--- src/rtl/floor_request_sched_if.sv ---
// Button-panel / motion-controller bundle for floor_request_sched.
// The scheduler uses the slave modport; the panel/controller side uses the master modport.
interface floor_request_sched_if #(
    parameter int unsigned FLOORS = 4,
    parameter int unsigned FW     = 2
);
    logic [FLOORS-1:0] set_dest;
    logic              ce;
    logic [FW-1:0]     cur_Floor;
    logic [FLOORS-1:0] get_dest;
    logic [1:0]        dir;
    logic [FW-1:0]     target;
    logic              target_valid;
    logic              stop_here;

    modport master (
        output set_dest, ce, cur_Floor,
        input  get_dest, dir, target, target_valid, stop_here
    );

    modport slave (
        input  set_dest, ce, cur_Floor,
        output get_dest, dir, target, target_valid, stop_here
    );
endinterface

--- src/rtl/floor_request_sched.sv ---
// Car-call request latch with an UP/DOWN/IDLE sweep scheduler reporting the next target floor.
// Define REQ_CANCEL_EN for edge-detected buttons where a second press cancels a pending call.
module floor_request_sched #(
    parameter int unsigned FLOORS = 4,
    parameter int unsigned FW     = 2
) (
    input logic                  clk,
    input logic                  rst,
    floor_request_sched_if.slave bus
);

    typedef enum logic [1:0] {
        StIdle = 2'b00,
        StUp   = 2'b01,
        StDown = 2'b10
    } dir_e;

    dir_e              state_q, state_d;
    logic [FLOORS-1:0] req_q, req_d;
    logic [31:0]       cur_idx;
    logic              in_range;
    logic              above, below, stop;

    assign cur_idx  = 32'(bus.cur_Floor);
    assign in_range = cur_idx < FLOORS;

    // An out-of-range floor sits above every real floor: everything pending is below.
    always_comb begin
        above = 1'b0;
        below = 1'b0;
        stop  = 1'b0;
        for (int unsigned i = 0; i < FLOORS; i++) begin
            if (req_q[i]) begin
                if (!in_range || i < cur_idx) begin
                    below = 1'b1;
                end else if (i > cur_idx) begin
                    above = 1'b1;
                end else begin
                    stop = 1'b1;
                end
            end
        end
    end

`ifdef REQ_CANCEL_EN
    logic [FLOORS-1:0] prev_q;

    always_ff @(posedge clk) begin
        if (rst) begin
            prev_q <= '1;
        end else begin
            prev_q <= bus.set_dest;
        end
    end

    always_comb begin
        req_d = req_q;
        for (int unsigned i = 0; i < FLOORS; i++) begin
            if (bus.ce && in_range && cur_idx == i) begin
                req_d[i] = 1'b0;
            end else if (prev_q[i] && !bus.set_dest[i]) begin
                req_d[i] = !req_q[i];
            end
        end
    end
`else
    always_comb begin
        req_d = req_q;
        for (int unsigned i = 0; i < FLOORS; i++) begin
            if (bus.ce && in_range && cur_idx == i) begin
                req_d[i] = 1'b0;
            end else if (!bus.set_dest[i]) begin
                req_d[i] = 1'b1;
            end
        end
    end
`endif

    always_ff @(posedge clk) begin
        if (rst) begin
            req_q   <= '0;
            state_q <= StIdle;
        end else begin
            req_q   <= req_d;
            state_q <= state_d;
        end
    end

    // IDLE and UP share the same preference order, so a tie from IDLE goes up.
    always_comb begin
        state_d = StIdle;
        unique case (state_q)
            StIdle, StUp: begin
                if (above) begin
                    state_d = StUp;
                end else if (below) begin
                    state_d = StDown;
                end
            end
            StDown: begin
                if (below) begin
                    state_d = StDown;
                end else if (above) begin
                    state_d = StUp;
                end
            end
            default: state_d = StIdle;
        endcase
    end

    // UP scans downwards so the lowest floor above wins; DOWN scans upwards for the highest below.
    always_comb begin
        bus.target = bus.cur_Floor;
        if (state_q == StUp) begin
            for (int i = int'(FLOORS) - 1; i >= 0; i--) begin
                if (req_q[i] && in_range && 32'(i) > cur_idx) begin
                    bus.target = FW'(i);
                end
            end
        end else if (state_q == StDown) begin
            for (int unsigned i = 0; i < FLOORS; i++) begin
                if (req_q[i] && (!in_range || i < cur_idx)) begin
                    bus.target = FW'(i);
                end
            end
        end
    end

    assign bus.get_dest     = req_q;
    assign bus.dir          = state_q;
    assign bus.stop_here    = stop;
    assign bus.target_valid = (state_q == StUp && above) || (state_q == StDown && below);

endmodule

--- src/flat_wrapper.sv ---
// flat-port wrapper written by rule: the top's interface ports become plain ports
module floor_request_sched_flat 
#(
    parameter int unsigned FLOORS = 4,
    parameter int unsigned FW     = 2
)
  (clk, rst, bus_set_dest, bus_ce, bus_cur_Floor, bus_get_dest, bus_dir, bus_target, bus_target_valid, bus_stop_here);
  floor_request_sched_if #(.FLOORS(FLOORS), .FW(FW)) bus_i ();
  input logic clk;
  input logic rst;
  input wire logic [$bits(bus_i.set_dest)-1:0] bus_set_dest;
  input wire logic [$bits(bus_i.ce)-1:0] bus_ce;
  input wire logic [$bits(bus_i.cur_Floor)-1:0] bus_cur_Floor;
  output wire logic [$bits(bus_i.get_dest)-1:0] bus_get_dest;
  output wire logic [$bits(bus_i.dir)-1:0] bus_dir;
  output wire logic [$bits(bus_i.target)-1:0] bus_target;
  output wire logic [$bits(bus_i.target_valid)-1:0] bus_target_valid;
  output wire logic [$bits(bus_i.stop_here)-1:0] bus_stop_here;
  assign bus_i.set_dest = bus_set_dest;
  assign bus_i.ce = bus_ce;
  assign bus_i.cur_Floor = bus_cur_Floor;
  assign bus_get_dest = bus_i.get_dest;
  assign bus_dir = bus_i.dir;
  assign bus_target = bus_i.target;
  assign bus_target_valid = bus_i.target_valid;
  assign bus_stop_here = bus_i.stop_here;
  floor_request_sched #(.FLOORS(FLOORS), .FW(FW)) u_core (.clk(clk), .rst(rst), .bus(bus_i));
endmodule
--- config.mk ---
export PLATFORM = asap7
export DESIGN_NAME = floor_request_sched_flat
export DESIGN_NICKNAME = d
export VERILOG_FILES = /design/src/rtl/floor_request_sched_if.sv /design/src/rtl/floor_request_sched.sv /design/src/flat_wrapper.sv
export SDC_FILE = /design/constraint.sdc
export NUM_CORES = 1
export LEC_CHECK = 0
export BUFFER_PORTS_ARGS = -buffer_cell BUFx4_ASAP7_75t_R
export CORE_AREA = 1 1 5.1 5.3
export CORNER = TC
export CTS_BUF_LIST = BUFx2_ASAP7_75t_R
export DETAILED_ROUTE_END_ITERATION = 10
export DIE_AREA = 0 0 6.1 6.3
export GPL_TIMING_DRIVEN = 0
export PLACE_DENSITY = 0.72
export SYNTH_ARGS = -nofsm -noshare
export SYNTH_HDL_FRONTEND = slang
export SYNTH_SLANG_ARGS = --single-unit
--- constraint.sdc ---
# times in ps, capacitances in fF
create_clock -name clk -period 387 [get_ports clk]
set_input_delay 19.35 -clock clk [delete_from_list [all_inputs] [get_ports clk]]
set_output_delay 19.35 -clock clk [all_outputs]
set_load 0.5 [all_outputs]
==> out/summary.txt, run 1 <==
final slew viol count: 0
leakage power: 8.26 nW
worst reg2reg path depth: 4
final worst path period share: 71.5%
total setup violations reported at the end of the flow: 0
warning count from the yosys run: 1
IO Port Bufs: 17
synthesized netlist net count: 66
Row Count: 15
diodes inserted: 0
clock transition at the registers of the reported paths: 13 ps
highest cell delay on the worst timing path: 75 ps
commonest cells after routing, fill and taps aside: BUFx4_ASAP7_75t_R, INVx1_ASAP7_75t_R, DFFHQNx1_ASAP7_75t_R, AND3x1_ASAP7_75t_R, AO21x1_ASAP7_75t_R
overall die width: 6.10 um
Power, Total: 60.3 uW
unrepaired setup endpoints after global routing: no
peak supply drop: 1.56 mV
number of vias in the routed layout: 593
leading cell type in the layout, fill and taps excluded: BUFx4_ASAP7_75t_R
WP depth: 5
leading post-synthesis cells by cell area: DFFHQNx1_ASAP7_75t_R, AOI211x1_ASAP7_75t_R, AND3x1_ASAP7_75t_R
count of boundary I/O pins: 19
final wirelength: 139 um
flop2flop setup slack: 209 ps
Layout fillers: 106
type of element capturing the critical path: output pin
critical-path cell list: AND2x4 > OA31x2 > AO21x1 > AO222x2 > BUFx4
launching instance or port of the critical path: u_core.bus.get_dest[1]$_SDFFE_PP0N_
first-pass GRT wire length: 241 um
critical path start-end classification: flop to output pin
initial standard-cell utilization of the core: 44.1%
worst r2r dst: u_core.bus.dir[1]$_SDFF_PP0_
slack of the critical path: 110 ps
die area: 38.4 um^2
proportion of layout cells with a drive suffix above 1: 51.9%
result of the run: complete, no violations
minimum setup slack after placement: 152 ps
final worst hold slack: 4.69 ps
post-synthesis to final-layout area growth: 39.1%
fraction of synthesized cell area taken by the top area cell type: 24.2%
number of unique standard cell types used by synthesis: 27
launch instance of the worst register-to-register path: u_core.bus.get_dest[1]$_SDFFE_PP0N_
data required time at the worst endpoint: 368 ps
category of cells accounting for the largest share of critical-path delay: compound AO/OA/AOI/OAI gates
Bufs on Longest Clock Path: 2
insertion delay of the later-clocked pin in the worst-skew pair: 36 ps
vertical die dimension: 6.30 um
fin crit period: 277 ps
Post-Synthesis Mean Instance Area: 0.127 um^2
TritonCTS clock tree: built
via count of the first global-routing pass: 584
routed length per instance: 1.30 um
Synth Instances: 57
cells resized by post-CTS repair: 0
post-layout utilization of the core: 61.3%
slew margin rel.: 79.0%
setup TNS: 0 ps
placeable core region: 16.4 um^2
Critical Path Slowest Stage Cell: DFFHQNx1_ASAP7_75t_R
number of detailed-route iterations in the first pass: 2
end point of the critical path: bus_target[1]
vias per std cell: 5.54
HPWL after DPL: 112 um
final hold violation count: 0
number of buffers created by CTS: 3
worst clock skew: 1.28 ps
slew at the pin closest to its max-slew limit: 67.2 ps
initial detailed-routing violation count: 20
number of design rule violations left after detail routing: 0
Critical Path Start Type: flop
clock sink count: 6
sequential-to-total area share from yosys stat: 24.2%
clock root cell: BUFx2_ASAP7_75t_R
total setup buffers inserted after CTS: 0
power per unit of standard cell area: 5990 nW/um^2
max-cap violations: 0
Post-layout nets: 88
leftover overflow at the end of global routing: 0
maximum number of pins on one net before global-route repair: 11
CTS Hold Bufs: 0
cell area after synthesis: 7.23 um^2
htree depth: 1
Total GRT Usage: 5.00%
Antenna Nets Post-Route: 0
number of synthesized register bits: 6
critical path data arrival time: 257 ps
number of buffers and inverters on the critical path: 1
leading area contributor after synthesis: DFFHQNx1_ASAP7_75t_R
min-delay worst type: input pin to flop
GP Congestion: 0.481
maximum clock frequency: 3.62 GHz
critical path peak fanout: 7
[registers in the layout, summed over array words and instances (netlist names)]
signal	cells
u_core.bus.dir	2
u_core.bus.get_dest	4
[worst reg2reg max path, stage delays in order (launching register included)]
cell and delay (ps):
DFFHQNx1_ASAP7_75t_R 75, OA21x2_ASAP7_75t_R 35, OAI21x1_ASAP7_75t_R 18, NOR2x1_ASAP7_75t_R 12
OA211x2_ASAP7_75t_R 33
[layout make-up]
cell class / instances / area (um^2) / area share [%]
Tap cell: 30 / 0.875 / 8.70
Clock buffer: 3 / 0.219 / 2.17
Sequential cell: 6 / 1.75 / 17.4
Timing Repair Buffer: 17 / 1.74 / 17.2
Buffer: 2 / 0.408 / 4.06
Inverter: 10 / 0.510 / 5.07
Multi-Input combinational cell: 39 / 4.56 / 45.4
[how the worst min path moves through the flow]
| stage | slack (ps) | end | cells after the start | from |
|---|---|---|---|---|
| after floorplan | 16 | u_core.bus.get_dest[1]$_SDFFE_PP0N_ | 1 | rst |
| after global placement | 44 | u_core.bus.get_dest[3]$_SDFFE_PP0N_ | 2 | bus_set_dest[3] |
| after detailed placement | 44 | u_core.bus.get_dest[3]$_SDFFE_PP0N_ | 2 | bus_set_dest[3] |
| after CTS | 5 | u_core.bus.get_dest[3]$_SDFFE_PP0N_ | 2 | bus_set_dest[3] |
| after global routing | 3 | u_core.bus.get_dest[2]$_SDFFE_PP0N_ | 2 | bus_set_dest[2] |
| final | 5 | u_core.bus.get_dest[2]$_SDFFE_PP0N_ | 2 | bus_set_dest[2] |
[routing by layer]
metal	routed length, um	track usage, %
M2	54	10.3
M3	64	9.28
M4	17	4.24
M5	2	0.871
M6	0	0
M7	0	0
[cell usage after synthesis]
cell	number
DFFHQNx1_ASAP7_75t_R	6
INVx1_ASAP7_75t_R	6
AND3x1_ASAP7_75t_R	5
AO21x1_ASAP7_75t_R	5
AOI211x1_ASAP7_75t_R	4
OA21x2_ASAP7_75t_R	4
INVx2_ASAP7_75t_R	3
OA211x2_ASAP7_75t_R	3
NAND2x1_ASAP7_75t_R	2
NOR2x1_ASAP7_75t_R	2
AND2x2_ASAP7_75t_R	1
AND2x4_ASAP7_75t_R	1
AO21x2_ASAP7_75t_R	1
AO221x1_ASAP7_75t_R	1
AO222x2_ASAP7_75t_R	1
AO22x1_ASAP7_75t_R	1
AOI22x1_ASAP7_75t_R	1
BUFx12f_ASAP7_75t_R	1
BUFx6f_ASAP7_75t_R	1
INVx3_ASAP7_75t_R	1
MAJx2_ASAP7_75t_R	1
NOR2x2_ASAP7_75t_R	1
OA31x2_ASAP7_75t_R	1
OAI21x1_ASAP7_75t_R	1
OAI22x1_ASAP7_75t_R	1
OR3x1_ASAP7_75t_R	1
OR4x1_ASAP7_75t_R	1
[cells by family after synthesis]
group           share of synthesized area, %
compound gates                          42.5
simple gates                            18.8
buf+inv                                 12.7
flops                                   24.2
fa+ha+maj                               1.81
[report_power, final]
part	switching, mW	total [mW]	internal (mW)
Sequential	0.00279	0.0229	0.0201
Clock	0.00660	0.0145	0.00786
Combinational	0.00858	0.0230	0.0144
[metrics by stage]
stage / cell area [um^2] / cells
after floorplan: 7.23 / 57
after global placement: 9.84 / 104
after detailed placement: 9.84 / 104
after CTS: 10.1 / 107
after global routing: 10.1 / 107
final: 10.1 / 107
No activity file was read; power rests on OpenSTA's default activity.
==> run 2: changes to the inputs <==
Settings changed: PLACE_DENSITY 0.72 to 0.74.
Clock period 387 ps to 240 ps, I/O delays scaled along.
==> run 2 against run 1 <==
Global-route usage increased by 0.71 points. Highest routed layer unchanged. The run now ends with setup timing unresolved. Combinational power increased by 100%. Register-to-register slack got worse by 160 ps. Power increased by 75%.
==> out/summary.txt, run 2 (synthesis gave the netlist of run 1 again) <==
result of the run: finished with violations
violations in the final reports: setup timing
max-cap violations: 0
Routed M4 length: 15 um
number of placed instances with taps included: 104
critical path data arrival time: 229 ps
post-synthesis to final-layout area growth: 55.8%
power per unit of standard cell area: 9360 nW/um^2
number of buffers created by CTS: 3
initial detailed-routing violation count: 21
setup TNS: -1.40 ps
via count of the first global-routing pass: 639
Post-layout nets: 99
placeable core region: 16.4 um^2
TritonCTS clock tree: built
Total GRT Usage: 5.71%
insertion delay of the later-clocked pin in the worst-skew pair: 36 ps
slack of the critical path: -1.40 ps
critical path start-end classification: flop to output pin
min-delay worst type: input pin to flop
post-layout utilization of the core: 68.7%
proportion of layout cells with a drive suffix above 1: 62.5%
Critical Path Start Type: flop
type of element capturing the critical path: output pin
amount of wire on M3 after detailed routing: 85 um
clock transition at the registers of the reported paths: 13 ps
fin crit period: 241 ps
number of design rule violations left after detail routing: 0
maximum clock frequency: 4.14 GHz
final slew viol count: 0
diodes inserted: 0
leftover overflow at the end of global routing: 0
commonest cells after routing, fill and taps aside: BUFx4_ASAP7_75t_R, BUFx2_ASAP7_75t_R, INVx1_ASAP7_75t_R
maximum number of pins on one net before global-route repair: 11
number of flip-flops under the largest register name: 4
IO Port Bufs: 17
minimum setup slack after placement: 10.8 ps
die area: 38.4 um^2
routed length per instance: 1.35 um
overall die width: 6.10 um
final hold violation count: 0
HPWL after DPL: 115 um
Antenna Nets Post-Route: 0
total placed instance area: 9.84 um^2
number of detailed-route iterations in the first pass: 3
final standard cell count with taps included and fillers excluded: 118
leading cell type in the layout, fill and taps excluded: BUFx4_ASAP7_75t_R
unrepaired setup endpoints after global routing: yes
peak supply drop: 2.33 mV
worst clock skew: 1.37 ps
final wirelength: 159 um
final worst path period share: 101%
Bufs on Longest Clock Path: 2
Layout fillers: 98
total setup violations reported at the end of the flow: 1
number of vias in the routed layout: 620
count of boundary I/O pins: 19
slew margin rel.: 82.1%
slew at the pin closest to its max-slew limit: 57.1 ps
data required time at the worst endpoint: 228 ps
top layer used by detailed routing: M5
vertical die dimension: 6.30 um
critical path peak fanout: 2
htree depth: 1
initial standard-cell utilization of the core: 44.1%
clock sink count: 6
leakage power: 10.1 nW
clock root cell: BUFx2_ASAP7_75t_R
GP Congestion: 0.477
post-route M2 wirelength: 54 um
final worst hold slack: 10.1 ps
vias per std cell: 5.25
first-pass GRT wire length: 270 um
Row Count: 15
final cell area excluding filler cells: 11.3 um^2
Power, Total: 106 uW
## run 2: cell count changes in the layout (fill, tap and decap cells not counted)
cell / before / now
BUFx2_ASAP7_75t_R: 3 / 9
BUFx3_ASAP7_75t_R: 0 / 3
BUFx4_ASAP7_75t_R: 17 / 13
BUFx4f_ASAP7_75t_R: 0 / 2
NAND2x2_ASAP7_75t_R: 0 / 1
DFFHQNx1_ASAP7_75t_R: 6 / 3
NAND2x1_ASAP7_75t_R: 2 / 1
DFFHQNx2_ASAP7_75t_R: 0 / 3
BUFx6f_ASAP7_75t_R: 1 / 5
## run 2: layout make-up
| cell class | count | area (um^2) | area share (%) |
|---|---|---|---|
| inverter | 10 | 0.510 | 4.53 |
| buffer | 2 | 0.408 | 3.62 |
| tap | 30 | 0.875 | 7.76 |
| sequential | 6 | 1.79 | 15.9 |
| clock buffer | 3 | 0.219 | 1.94 |
| timing repair buffer | 28 | 2.84 | 25.2 |
| multi-input combinational | 39 | 4.62 | 41.0 |
## run 2: worst max-delay path, cell delays in order, from the launching register on
cell and delay [ps]:
DFFHQNx2_ASAP7_75t_R 64, AND2x4_ASAP7_75t_R 24, OA31x2_ASAP7_75t_R 24, AO21x1_ASAP7_75t_R 22, AO222x2_ASAP7_75t_R 40, BUFx6f_ASAP7_75t_R 18
## run 2: routing by layer
metal,global-route usage (%),vias up
M1,-,270
M2,10.4,314
M3,11.9,26
M4,4.36,10
M5,1.31,0
M6,0,0
M7,0,-
## run 2: final timing paths
check	from	end	slack, ps	cells past startpoint
min reg2reg	u_core.bus.get_dest[3]$_SDFFE_PP0N_	u_core.bus.get_dest[3]$_SDFFE_PP0N_	88	2
max reg2reg	u_core.bus.get_dest[1]$_SDFFE_PP0N_	u_core.bus.dir[1]$_SDFF_PP0_	46	6
max	u_core.bus.get_dest[1]$_SDFFE_PP0N_	bus_target[1]	-1	5
min	rst	u_core.bus.get_dest[0]$_SDFFE_PP0N_	10	3
## run 2: power breakdown
part           total, mW  internal, mW  switching, mW
clock network     0.0233        0.0127         0.0106
registers         0.0358        0.0328        0.00300
logic             0.0465        0.0288         0.0176
total              0.106        0.0743         0.0313
## run 2: what timing repair did
action / 4_1_cts / 5_1_grt
endpoints found under the hold margin: 3 / 0
pin swaps: 2 / 1
endpoints found under the setup margin: 3 / 4
hold buffers: 6 / 0
setup buffers: 5 / 0
cloned: 0 / 0
gates resized for setup: 7 / 6
